<file path="src/rtl/cac_uart_pkg.sv">
// Shared UART definitions: FSM state encoding, baud divider derivation and
// default line settings, common to the receiver and the matching transmitter.
package cac_uart_pkg;

   typedef enum logic [1:0] {
      ST_IDLE,
      ST_START,
      ST_DATA,
      ST_STOP
   } uart_state_t;

   localparam int DEF_BAUDRATE = 115200;
   localparam int DEF_BITLEN   = 8;

   // Clock cycles per bit, rounded to nearest.
   function automatic int calc_div(input int clk_freq, input int baudrate);
      return (clk_freq + baudrate / 2) / baudrate;
   endfunction

   function automatic int calc_half(input int div);
      return div / 2;
   endfunction

endpackage

</file>
<file path="src/rtl/cac_sync2.sv">
// Two-flop synchronizer for a single asynchronous bit; RST_VAL sets the
// value both flops take in reset.
module cac_sync2 #(
   parameter logic RST_VAL = 1'b1
) (
   input  logic clk,
   input  logic rst,
   input  logic d,
   output logic q
);

   logic meta_p0;

   always_ff @(posedge clk) begin
      if (rst) begin
         meta_p0 <= RST_VAL;
         q       <= RST_VAL;
      end else begin
         meta_p0 <= d;
         q       <= meta_p0;
      end
   end

endmodule

</file>
<file path="src/rtl/cac_uart_rx.sv">
// UART receiver: 8N1-style framing with configurable word length, ready/valid
// output, framing/overrun pulses and saturating error counters.
module cac_uart_rx
   import cac_uart_pkg::*;
#(
   parameter int CLK_FREQ     = 10_000_000,
   parameter int BAUDRATE     = DEF_BAUDRATE,
   parameter int BITLEN       = DEF_BITLEN,
   parameter int ERRCNT_WIDTH = 8
) (
   input  logic                    clk_cac,
   input  logic                    rst,
   input  logic                    uart_rx,
   output logic [BITLEN-1:0]       rx_data,
   output logic                    rx_valid,
   input  logic                    rx_ready,
   output logic                    frame_err,
   output logic                    overrun_err,
   output logic [ERRCNT_WIDTH-1:0] frame_err_cnt,
   output logic [ERRCNT_WIDTH-1:0] overrun_cnt,
   output logic                    rx_busy
);

   localparam int DIV   = calc_div(CLK_FREQ, BAUDRATE);
   localparam int HALF  = calc_half(DIV);
   localparam int CNT_W = $clog2(DIV);
   localparam int BIT_W = $clog2(BITLEN + 1);

   localparam logic [CNT_W-1:0] CNT_LAST = CNT_W'(DIV - 1);
   localparam logic [CNT_W-1:0] CNT_MID  = CNT_W'(HALF - 1);
   localparam logic [BIT_W-1:0] BIT_LAST = BIT_W'(BITLEN - 1);

   generate
      if (DIV < 4) begin : g_div_check
         $error("cac_uart_rx: CLK_FREQ/BAUDRATE must give at least 4 cycles per bit");
      end
      if (BITLEN < 5 || BITLEN > 9) begin : g_bitlen_check
         $error("cac_uart_rx: BITLEN must be in 5..9");
      end
   endgenerate

   function automatic logic [ERRCNT_WIDTH-1:0] sat_inc(input logic [ERRCNT_WIDTH-1:0] v);
      return (&v) ? v : v + ERRCNT_WIDTH'(1);
   endfunction

   uart_state_t       state;
   logic [CNT_W-1:0]  cnt;
   logic [BIT_W-1:0]  bit_idx;
   logic [BITLEN-1:0] shreg;
   logic              line_s;
   logic              line_prev;

   cac_sync2 #(.RST_VAL(1'b1)) u_sync (
      .clk (clk_cac),
      .rst (rst),
      .d   (uart_rx),
      .q   (line_s)
   );

   assign rx_busy = (state != ST_IDLE);

   always_ff @(posedge clk_cac) begin
      if (rst) begin
         state         <= ST_IDLE;
         cnt           <= '0;
         bit_idx       <= '0;
         shreg         <= '0;
         line_prev     <= 1'b1;
         rx_data       <= '0;
         rx_valid      <= 1'b0;
         frame_err     <= 1'b0;
         overrun_err   <= 1'b0;
         frame_err_cnt <= '0;
         overrun_cnt   <= '0;
      end else begin
         line_prev   <= line_s;
         frame_err   <= 1'b0;
         overrun_err <= 1'b0;
         // A completing word in STOP below overrides this clear.
         if (rx_valid && rx_ready) rx_valid <= 1'b0;

         case (state)
            ST_IDLE: begin
               cnt     <= '0;
               bit_idx <= '0;
               if (line_prev && !line_s) state <= ST_START;
            end
            ST_START: begin
               if (cnt == CNT_MID) begin
                  cnt   <= '0;
                  state <= line_s ? ST_IDLE : ST_DATA;
               end else begin
                  cnt <= cnt + CNT_W'(1);
               end
            end
            ST_DATA: begin
               if (cnt == CNT_LAST) begin
                  cnt     <= '0;
                  shreg   <= {line_s, shreg[BITLEN-1:1]};
                  bit_idx <= bit_idx + BIT_W'(1);
                  if (bit_idx == BIT_LAST) state <= ST_STOP;
               end else begin
                  cnt <= cnt + CNT_W'(1);
               end
            end
            ST_STOP: begin
               if (cnt == CNT_LAST) begin
                  cnt   <= '0;
                  state <= ST_IDLE;
                  if (!line_s) begin
                     frame_err     <= 1'b1;
                     frame_err_cnt <= sat_inc(frame_err_cnt);
                  end else if (!rx_valid || rx_ready) begin
                     rx_data  <= shreg;
                     rx_valid <= 1'b1;
                  end else begin
                     overrun_err <= 1'b1;
                     overrun_cnt <= sat_inc(overrun_cnt);
                  end
               end else begin
                  cnt <= cnt + CNT_W'(1);
               end
            end
            default: state <= ST_IDLE;
         endcase
      end
   end

endmodule

</file>
<file path="config.mk">
export PLATFORM = asap7
export DESIGN_NAME = cac_uart_rx
export DESIGN_NICKNAME = d
export VERILOG_FILES = /design/src/rtl/cac_uart_pkg.sv /design/src/rtl/cac_sync2.sv /design/src/rtl/cac_uart_rx.sv
export SDC_FILE = /design/constraint.sdc
export NUM_CORES = 1
export LEC_CHECK = 0
export BUFFER_PORTS_ARGS = -buffer_cell BUFx2_ASAP7_75t_R
export CAP_MARGIN = 20
export CORE_UTILIZATION = 55
export CORNER = TC
export DETAILED_ROUTE_END_ITERATION = 12
export PLACE_DENSITY = 0.8
export SYNTH_ARGS = -nofsm -noshare
export SYNTH_HDL_FRONTEND = slang
export SYNTH_SLANG_ARGS = --single-unit
</file>
<file path="constraint.sdc">
# times in ps, capacitances in fF
create_clock -name clk_cac -period 710 [get_ports clk_cac]
set_input_delay 106.5 -clock clk_cac [delete_from_list [all_inputs] [get_ports clk_cac]]
set_output_delay 106.5 -clock clk_cac [all_outputs]
set_load 1 [all_outputs]
</file>
# [Word-level counts from Yosys, hierarchy flattened]
# Index checks and enable logic that the tools add are counted.
[totals] register_bits=51 word_cells=72 in_bits=4 out_inout_bits=28
[op_classes] bitwise_logic=6 n_eq_ne=11 n_addsub=4 mux=19 reduce_logical=19
[ops] operator="case mux 7 bit (3 select lines)" n=1
[ops] operator="adder 8 x 1 -> 8 bit (second input constant)" n=2
[ops] operator="AND reduction 8 bit" n=2
[ops] operator="2-to-1 mux 7 bit" n=2
[ops] operator="2-to-1 mux 2 bit" n=6
[ops] operator="inequality test 2 bit (second input constant)" n=5
[ops] operator="AND reduction 5 bit" n=2
[ops] operator="case mux 2 bit (4 select lines)" n=1
[ops] operator="case mux 4 bit (2 select lines)" n=1
[ops] operator="AND reduction 4 bit" n=2
[ops] operator="adder 7 x 1 -> 7 bit (second input constant)" n=1
[ops] operator="equality test 7 x 6 -> 1 bit (second input constant)" n=1
[ops] operator="equality test 7 bit (second input constant)" n=1
[ops] operator="2-to-1 mux 1 bit" n=7
[ops] operator="NOT 1 bit" n=6
[ops] operator="adder 4 x 1 -> 4 bit (second input constant)" n=1
[ops] operator="equality test 2 bit (second input constant)" n=2
[ops] operator="equality test 4 x 3 -> 1 bit (second input constant)" n=1
[ops] operator="2-to-1 mux 4 bit" n=1
[ops] operator="AND reduction 2 bit" n=2
[ops] operator="nonzero test 2 bit" n=2
[ops] operator="OR reduction 4 bit" n=1
[ops] operator="OR reduction 3 bit" n=1
[ops] operator="equality test 2 x 1 -> 1 bit (second input constant)" n=1
[ops] operator="5 further kinds" n=7

# [Longest topological paths before layout]
[depth] ltp_word=6 ltp_mapped=8 mapped_depth_nobuf=5

# [By module]
# From an unflattened synthesis, not the netlist that was laid out.
[hier_totals] hier_cells=270 area_unflattened_um2=34.292
[modules_own_cells] module="cac_uart_rx" instances=1 area_each_um2=33.286 cells_per_inst=264
[modules_own_cells] module="cac_sync2" instances=1 area_each_um2=1.006 cells_per_inst=6

# [Worst setup path before layout]
# No wires, ideal clock.
[synth_path] path_kind="register -> register" startpoint="register cnt[0]" endpoint="register rx_data[5]" period_less_slack_ps=276.3 setup_slack_ps=433.7 required_time_ps=689.9 path_stages_with_launch=8 t_arrival_ps=256.2 cell_sequence="DFFHQNx1 > INVx2 > OR4x2 > OR4x2 > BUFx6f > BUFx12f > NAND2x1 > OA211x2"
[synth_via] elab_chain_cells=2
[synth_lines] element="start, declared" line_no="cac_uart_rx.sv:47" text="logic [CNT_W-1:0] cnt;"
[synth_lines] element="start signal, assigned" line_no="cac_uart_rx.sv:93" text="cnt <= cnt + CNT_W'(1);"
[synth_lines] element="start signal, assigned" line_no="cac_uart_rx.sv:103" text="cnt <= cnt + CNT_W'(1);"
[synth_lines] element="start signal, assigned" line_no="cac_uart_rx.sv:121" text="cnt <= cnt + CNT_W'(1);"
[synth_lines] element="equality test 7 bit" line_no="cac_uart_rx.sv:107" text="if (cnt == CNT_LAST) begin"
[synth_lines] element="AND reduction 4 bit (no line)"
[synth_lines] element="end signal, assigned" line_no="cac_uart_rx.sv:114" text="rx_data <= shreg;"
[synth_lines] element="end, declared" line_no="cac_uart_rx.sv:14" text="output logic [BITLEN-1:0] rx_data,"
# No other way between the ends.
# A chain may end at the register's enable or synchronous reset.

==> impl_metrics.csv <==
group,metric,value,unit
status,status,"finished, final reports clean",
timing,drv_slew,0,
die,die_area,99.2,um^2
pwr,ir_drop,1.10,mV
finish,final_cells,358,
min_path,min_path_type,"reg -> reg",
timing,slew_headroom,0.221,
logic_synthesis,syn_nets,278,
routing,viasPerCell,6.53,
die,die_h,9.96,um
finish,drive_above_1_share,0.320,
global_routing,grt_pass1_vias,2249,
global_routing,grt_max_degree,40,
worst_setup_path,reg2reg_setup_slack,406,ps
clocking,ctsResizeCount,0,
clocking,hold_buffers,0,
worst_setup_path,path_cells,"BUFx2 -> INVx1 -> OA21x2 -> AND3x1",
global_routing,grtUsageTotal,0.0708,
min_path,min_path_cells,1,
place,numPortBuffers,31,
timing,finalClockSkew,6.51,ps
clocking,cts_sinks,51,
routing,drtIter0Drc,57,
clocking,cts.htree.levels,2,
worst_setup_path,slowest_delay,117,ps
min_path,hp-start,"u_sync.meta_p0",
timing,rsz0062_at_grt,"no",
job,maxCapViolations,0,
timing,fin_setup_tns,0,ps
routing,drt-wirelength-per-cell,1.54,um
routing,wl,551,um
global_routing,use_m4,0.0222,
die,core.rowCount,29,
worst_setup_path,r2r-start,"cnt[0]",
clocking,cts.path.max_buffers,2,
logic_synthesis,syn-instance-count,274,
place,dp_cells,350,
finish,nets,303,
finish,final_core_util,0.630,
finish,diodes,0,
global_routing,use_m3,0.140,
clocking,clkLatencyLatePin,59,ps
clocking,cts_tree,"done",
clocking,clk_pin_slew,46,ps
place,globalplace.congestion,0.525,
min_path,holdPathEnd,"u_sync.q",
clocking,root_buffer,"BUFx2",
routing,drt_pass1_iterations,3,
clocking,cts_buffers,5,
pwr,leakagePower,37.0,nW
routing,num_vias,2339,
worst_setup_path,reg2reg_depth,5,
pwr,pwr_density_cell,4020,mW/mm^2
global_routing,grt_pass1_wl,939,um
logic_synthesis,syn_area,34.9,um^2
logic_synthesis,synth-async-reset-ratio,0,
logic_synthesis,seq_area_frac_synth,0.427,
worst_setup_path,worst_path_max_delay_cell,"INVx1",
clocking,cts_setup_buffers,0,
worst_setup_path,crit_arrival,356,ps
worst_setup_path,cp.required,754,ps
die,ioPinCount,32,
logic_synthesis,synth.avg_cell_area,0.127,um^2
global_routing,grt.busiest_layer,"M2",
global_routing,grtUsagem2,0.161,
timing,final.setup.worst_slack,398,ps
timing,hold_viol,0,
logic_synthesis,ys_warn_count,1,
die,core-area,61.7,um^2
routing,postRouteAntennaNets,0,
finish,syn_to_final_growth,11.5,%
worst_setup_path,r2r_end,"overrun_cnt[4]",
die,die_x,9.96,um
worst_setup_path,start_kind,"primary input",
logic_synthesis,ys_types,31,
worst_setup_path,cp_max_fo,39,
logic_synthesis,synth_ff_type,"DFFHQNx1",
timing,worst_slew_pin_slew,249,ps
place,hpwlAfterDp,393,um
die,start_util,0.565,
global_routing,grt_overflow,0,
timing,fmax,3210,MHz
logic_synthesis,ys_seq_elements,51,
timing,finalCritPeriodShare,0.439,
timing,period_needed,312,ps
timing,setup_viol,0,
routing,drc_errors,0,
place,place_ws,334,ps
worst_setup_path,critPathKind,"in -> reg",
worst_setup_path,crit_path_end_kind,"flop",
==> critical path: cells and delay by family <==
| kind | cells | cell delay [ps] |
|---|---|---|
| AO/OA/AOI/OAI | 1 | 58 |
| AND/OR/NAND/NOR | 1 | 29 |
| buffers and inverters | 2 | 153 |
==> per-layer routing <==
metal,up-vias,wire [um],share of wire
M7,-,0,0
M6,0,0,0
M2,1263,223,0.40
M3,83,275,0.50
M1,970,-,-
M5,0,17,0.031
M4,23,35,0.064
==> state kept, by name (all words and copies together) (netlist names), 2 cells and up <==
signal / flops
bit_idx: 4
rx_data: 8
overrun_cnt: 8
state: 2
frame_err_cnt: 8
cnt: 7
shreg: 8
==> cell usage in the layout, fill, tap and decap left out, types with 3 or more instances in the layout <==
cell type and count:
AO221x1 3, AO21x1 3, AND3x1 14, BUFx2 36
AOI21x1 3, OR4x2 3, OA211x2 21, OAI21x1 9
NOR2x1 10, INVx1 50, XNOR2x2 3, DFFHQNx1 51
OA21x2 8, OR4x1 9, OR3x1 19, NAND2x1 22
AND2x2 10, OR2x2 7
==> cell type report <==
cell class,instances,area [um^2]
clock buffer,8,1.44
fill,357,22.9
inverter,51,2.25
multi-input combinational,159,16.4
sequential,51,14.9
tap,58,1.69
timing repair buffer,31,2.26
==> Yosys cell counts (7+ instances only) <==
master | number | area, um^2
INVx1 | 50 | 2.19
AND3x1 | 14 | 1.22
OR2x2 | 7 | 0.612
OR3x1 | 19 | 1.66
OR4x1 | 9 | 0.919
AND2x2 | 10 | 0.875
DFFHQNx1 | 51 | 14.9
NAND2x1 | 22 | 1.92
OA211x2 | 21 | 2.45
OA21x2 | 8 | 0.816
NOR2x1 | 10 | 0.875
BUFx2 | 7 | 0.510
OAI21x1 | 9 | 1.05
==> logic make-up after synthesis <==
group                     share of synthesized area
xor gates and xnor gates                     0.0184
AOI/OAI and AO/OA                             0.176
DFF                                           0.427
and+or+nand+nor                               0.274
buffers and inverters                         0.104
==> report_power, final <==
group          internal [mW]  total (mW)  switching (mW)
Sequential            0.0843      0.0848        0.000397
Clock                 0.0409      0.0689          0.0279
Combinational       0.000818     0.00275         0.00191
==> worst max path at each step <==
stage | endpoint | slack, ps | start | cells after the start
after floorplan | rx_data[5] | 434 | cnt[0] | 7
after global placement | cnt[5] | 339 | rst | 4
after detailed placement | cnt[5] | 334 | rst | 4
after CTS | cnt[5] | 399 | rst | 4
after global routing | cnt[3] | 387 | rst | 4
final | cnt[5] | 398 | rst | 4
==> metrics by stage <==
step / cell area (um^2) / hold WS [ps] / total power, mW
after floorplan: 34.9 / 45.7 / 0.0912
after global placement: 37.4 / 46.3 / 0.0915
after detailed placement: 37.4 / 47.0 / 0.0915
after CTS: 38.9 / 41.1 / 0.157
after global routing: 38.9 / 42.3 / 0.159
final: 38.9 / 41.0 / 0.156
Power figures use the tool's default switching activity.
